===== config.mk =====
export PLATFORM = asap7
export DESIGN_NAME = ysyx_25030093_ifu
export DESIGN_NICKNAME = d
export VERILOG_FILES = /design/src/rtl/ysyx_25030093_ifu.sv
export SDC_FILE = /design/constraint.sdc
export NUM_CORES = 1
export LEC_CHECK = 0
export BUFFER_PORTS_ARGS = -buffer_cell BUFx2_ASAP7_75t_R
export CORE_UTILIZATION = 40
export CORNER = WC
export CTS_CLUSTER_DIAMETER = 5
export DETAILED_ROUTE_END_ITERATION = 8
export PLACE_DENSITY = 0.66
export SLEW_MARGIN = 10
export SYNTH_ARGS = -nofsm -noshare
export SYNTH_HDL_FRONTEND = slang
export SYNTH_SLANG_ARGS = --single-unit

===== constraint.sdc =====
# times in ps, capacitances in fF
create_clock -name clock -period 1100 [get_ports clock]
set_clock_uncertainty 20 [all_clocks]
set_input_delay 110 -clock clock [delete_from_list [all_inputs] [get_ports clock]]
set_output_delay 110 -clock clock [all_outputs]
set_load 2 [all_outputs]

===== src/rtl/ysyx_25030093_ifu.sv =====
// Instruction fetch unit: issues one read per accepted PC and returns the word to decode.
// A read that never answers times out into a fault, and its late response is drained and dropped.
module ysyx_25030093_ifu #(
    parameter int          TIMEOUT    = 255,
    parameter logic [31:0] FAULT_INST = 32'h0000_0013
) (
    input  logic        clock,
    input  logic        reset,
    input  logic [31:0] pc,
    input  logic        in_valid_pc,
    output logic [31:0] araddr,
    output logic        arvalid,
    input  logic        arready,
    input  logic        rvalid,
    input  logic [31:0] rdata,
    input  logic [1:0]  rresp,
    output logic        rready,
    output logic [31:0] inst,
    output logic [31:0] inst_pc,
    output logic        out_valid_IFU,
    input  logic        in_ready_IDU,
    output logic        fetch_fault,
    output logic        busy
);

    typedef enum logic [1:0] {
        S_IDLE,
        S_AR,
        S_R,
        S_OUT
    } state_e;

    // The timeout fires on the edge that ends the TIMEOUT-th response-less R cycle.
    localparam logic [8:0] WAIT_LAST = 9'(TIMEOUT - 1);

    state_e      r_state;
    state_e      w_state_next;
    logic [31:0] r_araddr;
    logic [31:0] r_inst;
    logic [31:0] r_inst_pc;
    logic        r_fault;
    logic        r_drain;
    logic [8:0]  r_wait_cnt;

    logic        w_accept;
    logic        w_misaligned;
    logic        w_ar_fire;
    logic        w_r_fire;
    logic        w_timeout;
    logic        w_drain_done;

    assign w_misaligned = (pc[1:0] != 2'b00);
    assign w_accept     = (r_state == S_IDLE) && in_valid_pc && !r_drain;
    assign w_ar_fire    = (r_state == S_AR) && arready;
    assign w_r_fire     = (r_state == S_R) && rvalid;
    assign w_timeout    = (r_state == S_R) && !rvalid && (r_wait_cnt == WAIT_LAST);
    assign w_drain_done = r_drain && rvalid;

    // NOTE: state and datapath registers use non-blocking assignments so every
    // register samples the pre-edge values, independent of statement order.
    always_ff @(posedge clock or posedge reset) begin
        if (reset) begin
            r_state <= S_IDLE;
        end else begin
            r_state <= w_state_next;
        end
    end

    // NOTE: the next-state default is assigned first so no path through the case
    // leaves it unassigned, which would otherwise infer a latch.
    always_comb begin
        w_state_next = r_state;
        case (r_state)
            S_IDLE: begin
                if (w_accept) begin
                    w_state_next = w_misaligned ? S_OUT : S_AR;
                end
            end
            S_AR: begin
                if (arready) begin
                    w_state_next = S_R;
                end
            end
            S_R: begin
                if (rvalid || w_timeout) begin
                    w_state_next = S_OUT;
                end
            end
            S_OUT: begin
                if (in_ready_IDU) begin
                    w_state_next = S_IDLE;
                end
            end
            default: w_state_next = S_IDLE;
        endcase
    end

    // NOTE: every datapath register is cleared by the asynchronous reset, since
    // inst, inst_pc and araddr must read zero immediately after reset asserts.
    always_ff @(posedge clock or posedge reset) begin
        if (reset) begin
            r_araddr   <= 32'h0;
            r_inst     <= 32'h0;
            r_inst_pc  <= 32'h0;
            r_fault    <= 1'b0;
            r_drain    <= 1'b0;
            r_wait_cnt <= 9'h0;
        end else begin
            if (w_accept) begin
                r_araddr  <= pc;
                r_inst_pc <= pc;
                r_fault   <= w_misaligned;
                if (w_misaligned) begin
                    r_inst <= FAULT_INST;
                end
            end

            if (w_r_fire) begin
                r_inst  <= rdata;
                r_fault <= (rresp != 2'b00);
            end else if (w_timeout) begin
                r_inst  <= FAULT_INST;
                r_fault <= 1'b1;
            end

            if (w_ar_fire) begin
                r_wait_cnt <= 9'h0;
            end else if ((r_state == S_R) && !rvalid) begin
                r_wait_cnt <= r_wait_cnt + 9'd1;
            end

            // The abandoned read still owes one response; swallow it before the next fetch.
            if (w_timeout) begin
                r_drain <= 1'b1;
            end else if (w_drain_done) begin
                r_drain <= 1'b0;
            end
        end
    end

    assign araddr        = r_araddr;
    assign arvalid       = (r_state == S_AR);
    assign rready        = (r_state == S_R) || r_drain;
    assign inst          = r_inst;
    assign inst_pc       = r_inst_pc;
    assign out_valid_IFU = (r_state == S_OUT);
    assign fetch_fault   = r_fault;
    assign busy          = (r_state != S_IDLE);

endmodule


==> results of run 1 <==
Yosys cell counts:
cell,n
INVx1,76
OAI21x1,10
DFFASRHQNx1,77
NOR2x1,3
AND3x1,6
NAND2x1,4
OR4x1,1
OAI22x1,2
AOI22x1,4
AO21x1,2
AND2x2,8
OA21x2,32
OA211x2,1
OR2x2,32
OR5x1,2
AOI21x1,2
BUFx3,26
BUFx6f,4
AND4x1,1
OR3x1,8
BUFx2,52
TIEHIx1,1
AO32x1,30
XOR2x2,3
worst max path at each step:
stage	to	startpoint	slack (ps)	cells after the start
6_report	inst[20]	r_state[1]	503	5
5_1_grt	inst[27]	r_state[1]	479	5
4_1_cts	inst[27]	r_state[1]	505	5
3_5_place_dp	inst[16]	r_state[1]	511	5
3_3_place_gp	inst[16]	r_state[1]	521	5
2_1_floorplan	fetch_fault	reset	616	1
through the flow:
step / std cells / power (mW) / hold WS [ps]
floorplan: 463 / 0.273 / 60.2
global placement: 642 / 0.294 / 63.8
detailed placement: 642 / 0.295 / 65.3
CTS: 658 / 0.339 / 18.3
global route: 658 / 0.350 / 15.7
finish: 658 / 0.336 / 21.0
where the power goes:
group	internal, mW	total [mW]	switching [mW]
clock network	0.0213	0.0437	0.0224
registers	0.107	0.121	0.0134
logic	0.0855	0.172	0.0858
kinds of logic (layout without fill, tap and decap cells):
| kind of cell | count (synthesis) | in the layout | share of synthesized area |
|---|---|---|---|
| buf+inv | 158 | 267 | 0.182 |
| compound gates | 83 | 83 | 0.170 |
| other cells | 1 | 77 | 0.000798 |
| xor+xnor | 3 | 3 | 0.00878 |
| flops | 77 | 77 | 0.533 |
| simple gates | 65 | 65 | 0.105 |
critical path: stages (launching register included):
cell and delay, ps:
DFFASRHQNx1 154, AND4x1 66, BUFx2 100, OAI21x1 37
OA211x2 118, AO32x1 74
cell type report:
cell class	instances	area, sq um
Inverter	76	3.35
Tie cell	77	3.37
Timing Repair Buffer	175	12.8
Fill cell	732	66.8
Clock inverter	4	0.335
Multi-Input combinational cell	151	15.6
Clock buffer	12	1.50
Sequential cell	77	29.2
Tap cell	86	2.51
metal layers:
layer / routed length (um) / global-route usage / up-vias / share of wire
M1: - / - / 1462 / -
M2: 474 / 0.181 / 2132 / 0.42
M3: 471 / 0.120 / 295 / 0.41
M4: 142 / 0.0381 / 75 / 0.12
M5: 54 / 0.0311 / 0 / 0.047
M6: 0 / 0 / 0 / 0
M7: 0 / 0 / - / 0
flip-flops by register name (all words and copies together), names as in the netlist:
| register | flops |
|---|---|
| inst | 32 |
| r_drain | 1 |
| inst_pc | 32 |
| fetch_fault | 1 |
| r_state | 2 |
| r_wait_cnt | 9 |
==> results.sh, run 1 <==
export IMPL_outcome="finished, final reports clean"
export IMPL_vias_per_cell=6.02
export IMPL_antenna_left=0
export IMPL_crit_fanout=36
export IMPL_holdPathStages=3
export IMPL_p_per_area_nw_per_um2=4900
export IMPL_hpwl_um=856
export IMPL_synth_area_per_cell_sq_um=0.142
export IMPL_layout_cells_most_common="BUFx2"
export IMPL_cts_hold_buf=0
export IMPL_grt_overflow_total=0
export IMPL_io_pins=173
export IMPL_die_area_sq_um=188
export IMPL_ys_types=24
export IMPL_fp_row_count=43
export IMPL_rr_startpoint="r_state[1]"
export IMPL_critPathRequiredTime_ps=1163
export IMPL_die_w_um=13.7
export IMPL_post_cts_setup_buffers=0
export IMPL_gp_congestion=0.548
export IMPL_clock_latency_ps=92
export IMPL_grt_setup_unrepaired="false"
export IMPL_tightestPinTransition_ps=221
export IMPL_fin_util=0.507
export IMPL_netlist_top_cells_area="DFFASRHQNx1, BUFx2, AO32x1, INVx1, OA21x2"
export IMPL_maxCapViolCount=0
export IMPL_drive_gt1_frac=0.469
export IMPL_r2r_end="inst[20]"
export IMPL_start_util=0.405
export IMPL_yosysWarnings=1
export IMPL_ctsResizeCount=0
export IMPL_fin_area_sq_um=68.6
export IMPL_initialDrtViolationCount=87
export IMPL_wirelength_um=1140
export IMPL_track_usage=0.0741
export IMPL_grt_pass1_vias=3703
export IMPL_holdPathEnd="inst[1]"
export IMPL_holdCritStartpoint="rdata[1]"
export IMPL_synth_seq_area_share=0.533
export IMPL_end_kind="register"
export IMPL_cts_buffers_inserted=9
export IMPL_reg2regPathDepth=5
export IMPL_drv_slew=0
export IMPL_max_freq_mhz=1680
export IMPL_synth_top_cell_area_share=0.533
export IMPL_cts_tree="built"
export IMPL_worstSetupPathType="register to register"
export IMPL_timing_final_hold_violations=0
export IMPL_slew_limit_headroom=0.311
export IMPL_setup_slack_ps=503
export IMPL_synth_area_sq_um=54.8
export IMPL_die_h_um=13.7
export IMPL_diodes=0
export IMPL_cts_htree_levels=3
export IMPL_dp_slack_ps=511
export IMPL_clockBufferDepth=2
export IMPL_period_share=0.543
export IMPL_syn2layout_area_growth_pct=25.2
export IMPL_cts_sink_count=77
export IMPL_vias=3964
export IMPL_ys_ff_latch=77
export IMPL_grt_max_degree=47
export IMPL_yosysTopAreaCell="DFFASRHQNx1"
export IMPL_grt_pass1_wl_um=1830
export IMPL_path_clk_slew_ps=37
export IMPL_cts_root_buf="BUFx4"
export IMPL_arrival_ps=660
export IMPL_start_kind="register"
export IMPL_hold_class="input port to register"
export IMPL_tns_ps=0
export IMPL_period_needed_ps=597
export IMPL_syn_inst=387
export IMPL_setup_viol=0
export IMPL_final_cell_mix="BUFx2, DFFASRHQNx1, TIEHIx1"
export IMPL_p_leak_nw=599
export IMPL_wl_per_cell_um=1.74
export IMPL_nNetsFinal=639
export IMPL_core_area_sq_um=135
export IMPL_drc_errors=0
export IMPL_max_vdd_ir_drop_mv=1.60
export IMPL_dr_pass1_iters=4
export IMPL_reg2reg_slack_ps=503
export IMPL_portBuffers=172
export IMPL_placed_cell_area_sq_um=66.8
No activity file was read; power rests on OpenSTA's default activity.
==> run 2: changes to the inputs <==
Settings changed: PLACE_DENSITY 0.66 to 0.69.
Clock period 1100 ps to 500 ps, I/O delays scaled along.
==> run 2 against run 1 <==
Effect of this change: combinational power rose by 140%; critical endpoint is now fetch_fault; sequential power increased by 120%; highest routed layer unchanged; register-to-register slack worse by 480 ps; die area unchanged; sequential share of layout area decreased by 5.4 points; largest power group unchanged; maximum frequency increased by 26%; cell count increased by 21%; critical path type unchanged.
==> results.sh, run 2 (synthesized netlist as in run 1, its figures left out) <==
export IMPL_timing_final_hold_violations=0
export IMPL_path_clk_slew_ps=33
export IMPL_nNetsFinal=779
export IMPL_initialDrtViolationCount=84
export IMPL_crit_slowest_cell="DFFASRHQNx1"
export IMPL_critPathRequiredTime_ps=542
export IMPL_critPathTopFamily="simple AND/OR/NAND/NOR gates"
export IMPL_cts_buffers_inserted=9
export IMPL_crit_fanout=17
export IMPL_end_kind="register"
export IMPL_track_usage=0.0859
export IMPL_hold_class="input port to async pin"
export IMPL_cts_root_buf="BUFx4"
export IMPL_start_kind="register"
export IMPL_cts_sink_count=77
export IMPL_clockBufferDepth=2
export IMPL_gp_congestion=0.556
export IMPL_cts_htree_levels=3
export IMPL_hold_ws_ps=3.28
export IMPL_diodes=0
export IMPL_grt_pass1_vias=4526
export IMPL_tightestPinTransition_ps=205
export IMPL_worstSetupPathType="register to register"
export IMPL_vias=4568
export IMPL_die_h_um=13.7
export IMPL_grt_setup_unrepaired="false"
export IMPL_hpwl_um=879
export IMPL_wl_per_cell_um=1.66
export IMPL_period_needed_ps=472
export IMPL_crit_chain="OR4x1, OR3x1, OA211x2, AOI22x1, BUFx2"
export IMPL_p_leak_nw=729
export IMPL_wirelength_um=1330
export IMPL_slowest_delay_ps=113
export IMPL_cts_tree="built"
export IMPL_drv_slew=0
export IMPL_layout_cells_most_common="BUFx2"
export IMPL_ctsResizeCount=0
export IMPL_core_area_sq_um=135
export IMPL_vias_per_cell=5.74
export IMPL_grt_overflow_total=0
export IMPL_final_seq_area_sq_um=29.2
export IMPL_drive_gt1_frac=0.572
export IMPL_grt_pass1_wl_um=2130
export IMPL_p_per_area_nw_per_um2=9570
export IMPL_path_buf_inv=1
export IMPL_max_freq_mhz=2120
export IMPL_outcome="finished, final reports clean"
export IMPL_grt_max_degree=43
export IMPL_antenna_left=0
export IMPL_syn2layout_area_growth_pct=43.5
export IMPL_max_vdd_ir_drop_mv=3.17
export IMPL_fp_row_count=43
export IMPL_slew_limit_headroom=0.360
export IMPL_die_w_um=13.7
export IMPL_dr_pass1_iters=3
export IMPL_final_cell_mix="BUFx2, DFFASRHQNx1, TIEHIx1"
export IMPL_io_pins=173
export IMPL_maxCapViolCount=0
export IMPL_tns_ps=0
export IMPL_start_util=0.405
export IMPL_arrival_ps=514
export IMPL_clock_latency_ps=91
export IMPL_portBuffers=172
export IMPL_period_share=0.944
export IMPL_multiInputGateArea_sq_um=15.7
export IMPL_fillCellCount=689
export IMPL_drc_errors=0
export IMPL_setup_viol=0
export IMPL_die_area_sq_um=188
run 2: through the flow:
| stage | cells | power, mW | worst slack [ps] | util | area, sq um |
|---|---|---|---|---|---|
| 4_1_cts | 794 | 0.752 | 5.11 | 0.579 | 78.4 |
| 2_1_floorplan | 463 | 0.599 | 44.6 | - | 58.1 |
| 5_1_grt | 796 | 0.781 | 15.9 | 0.581 | 78.6 |
| 3_5_place_dp | 647 | 0.652 | 28.4 | 0.496 | 67.2 |
| 3_3_place_gp | 647 | 0.648 | 34.6 | 0.496 | 67.2 |
| 6_report | 796 | 0.752 | 28.0 | 0.581 | 78.6 |
run 2: worst min-delay path, delay by kind of cell:
family | cells | cell delay [ps]
buffers and inverters | 3 | 119
run 2: final cells by class:
class,count,area share
repair buffers,314,0.292
clock buffers,13,0.0184
clock inverters,1,0.000927
flip-flops and latches,77,0.371
tie cells,77,0.0428
well taps,86,0.0319
inverters,76,0.0427
multi-input cells,152,0.200
run 2: layer usage:
| layer | global-route usage | up-vias | wire (um) |
|---|---|---|---|
| M3 | 0.157 | 383 | 583 |
| M1 | - | 1743 | - |
| M5 | 0.0367 | 0 | 65 |
| M7 | 0 | - | 0 |
| M6 | 0 | 0 | 0 |
| M4 | 0.0381 | 74 | 174 |
| M2 | 0.193 | 2368 | 502 |
run 2: power by group:
part           internal [mW]  switching, mW
Sequential             0.236         0.0250
Clock                 0.0408         0.0447
Combinational          0.202          0.204
run 2: what timing repair did:
action | in CTS | in global routing
endpoints found under the setup margin | 0 | 1
endpoints found under the hold margin | 108 | 1
hold buffers | 133 | 1
setup buffers | 0 | 0
run 2: final timing paths:
check / from / endpoint / slack, ps / depth (start not counted)
worst max-delay path: r_wait_cnt[5] / fetch_fault / 28 / 5
worst max register to register: r_wait_cnt[5] / fetch_fault / 28 / 5
worst min register to register: r_wait_cnt[7] / r_wait_cnt[7] / 63 / 1
min in group clock: arready / r_state[0] / 5 / 4
max in group asynchronous: reset / inst_pc[0] / 288 / 4
worst min-delay path: reset / inst_pc[30] / 3 / 3
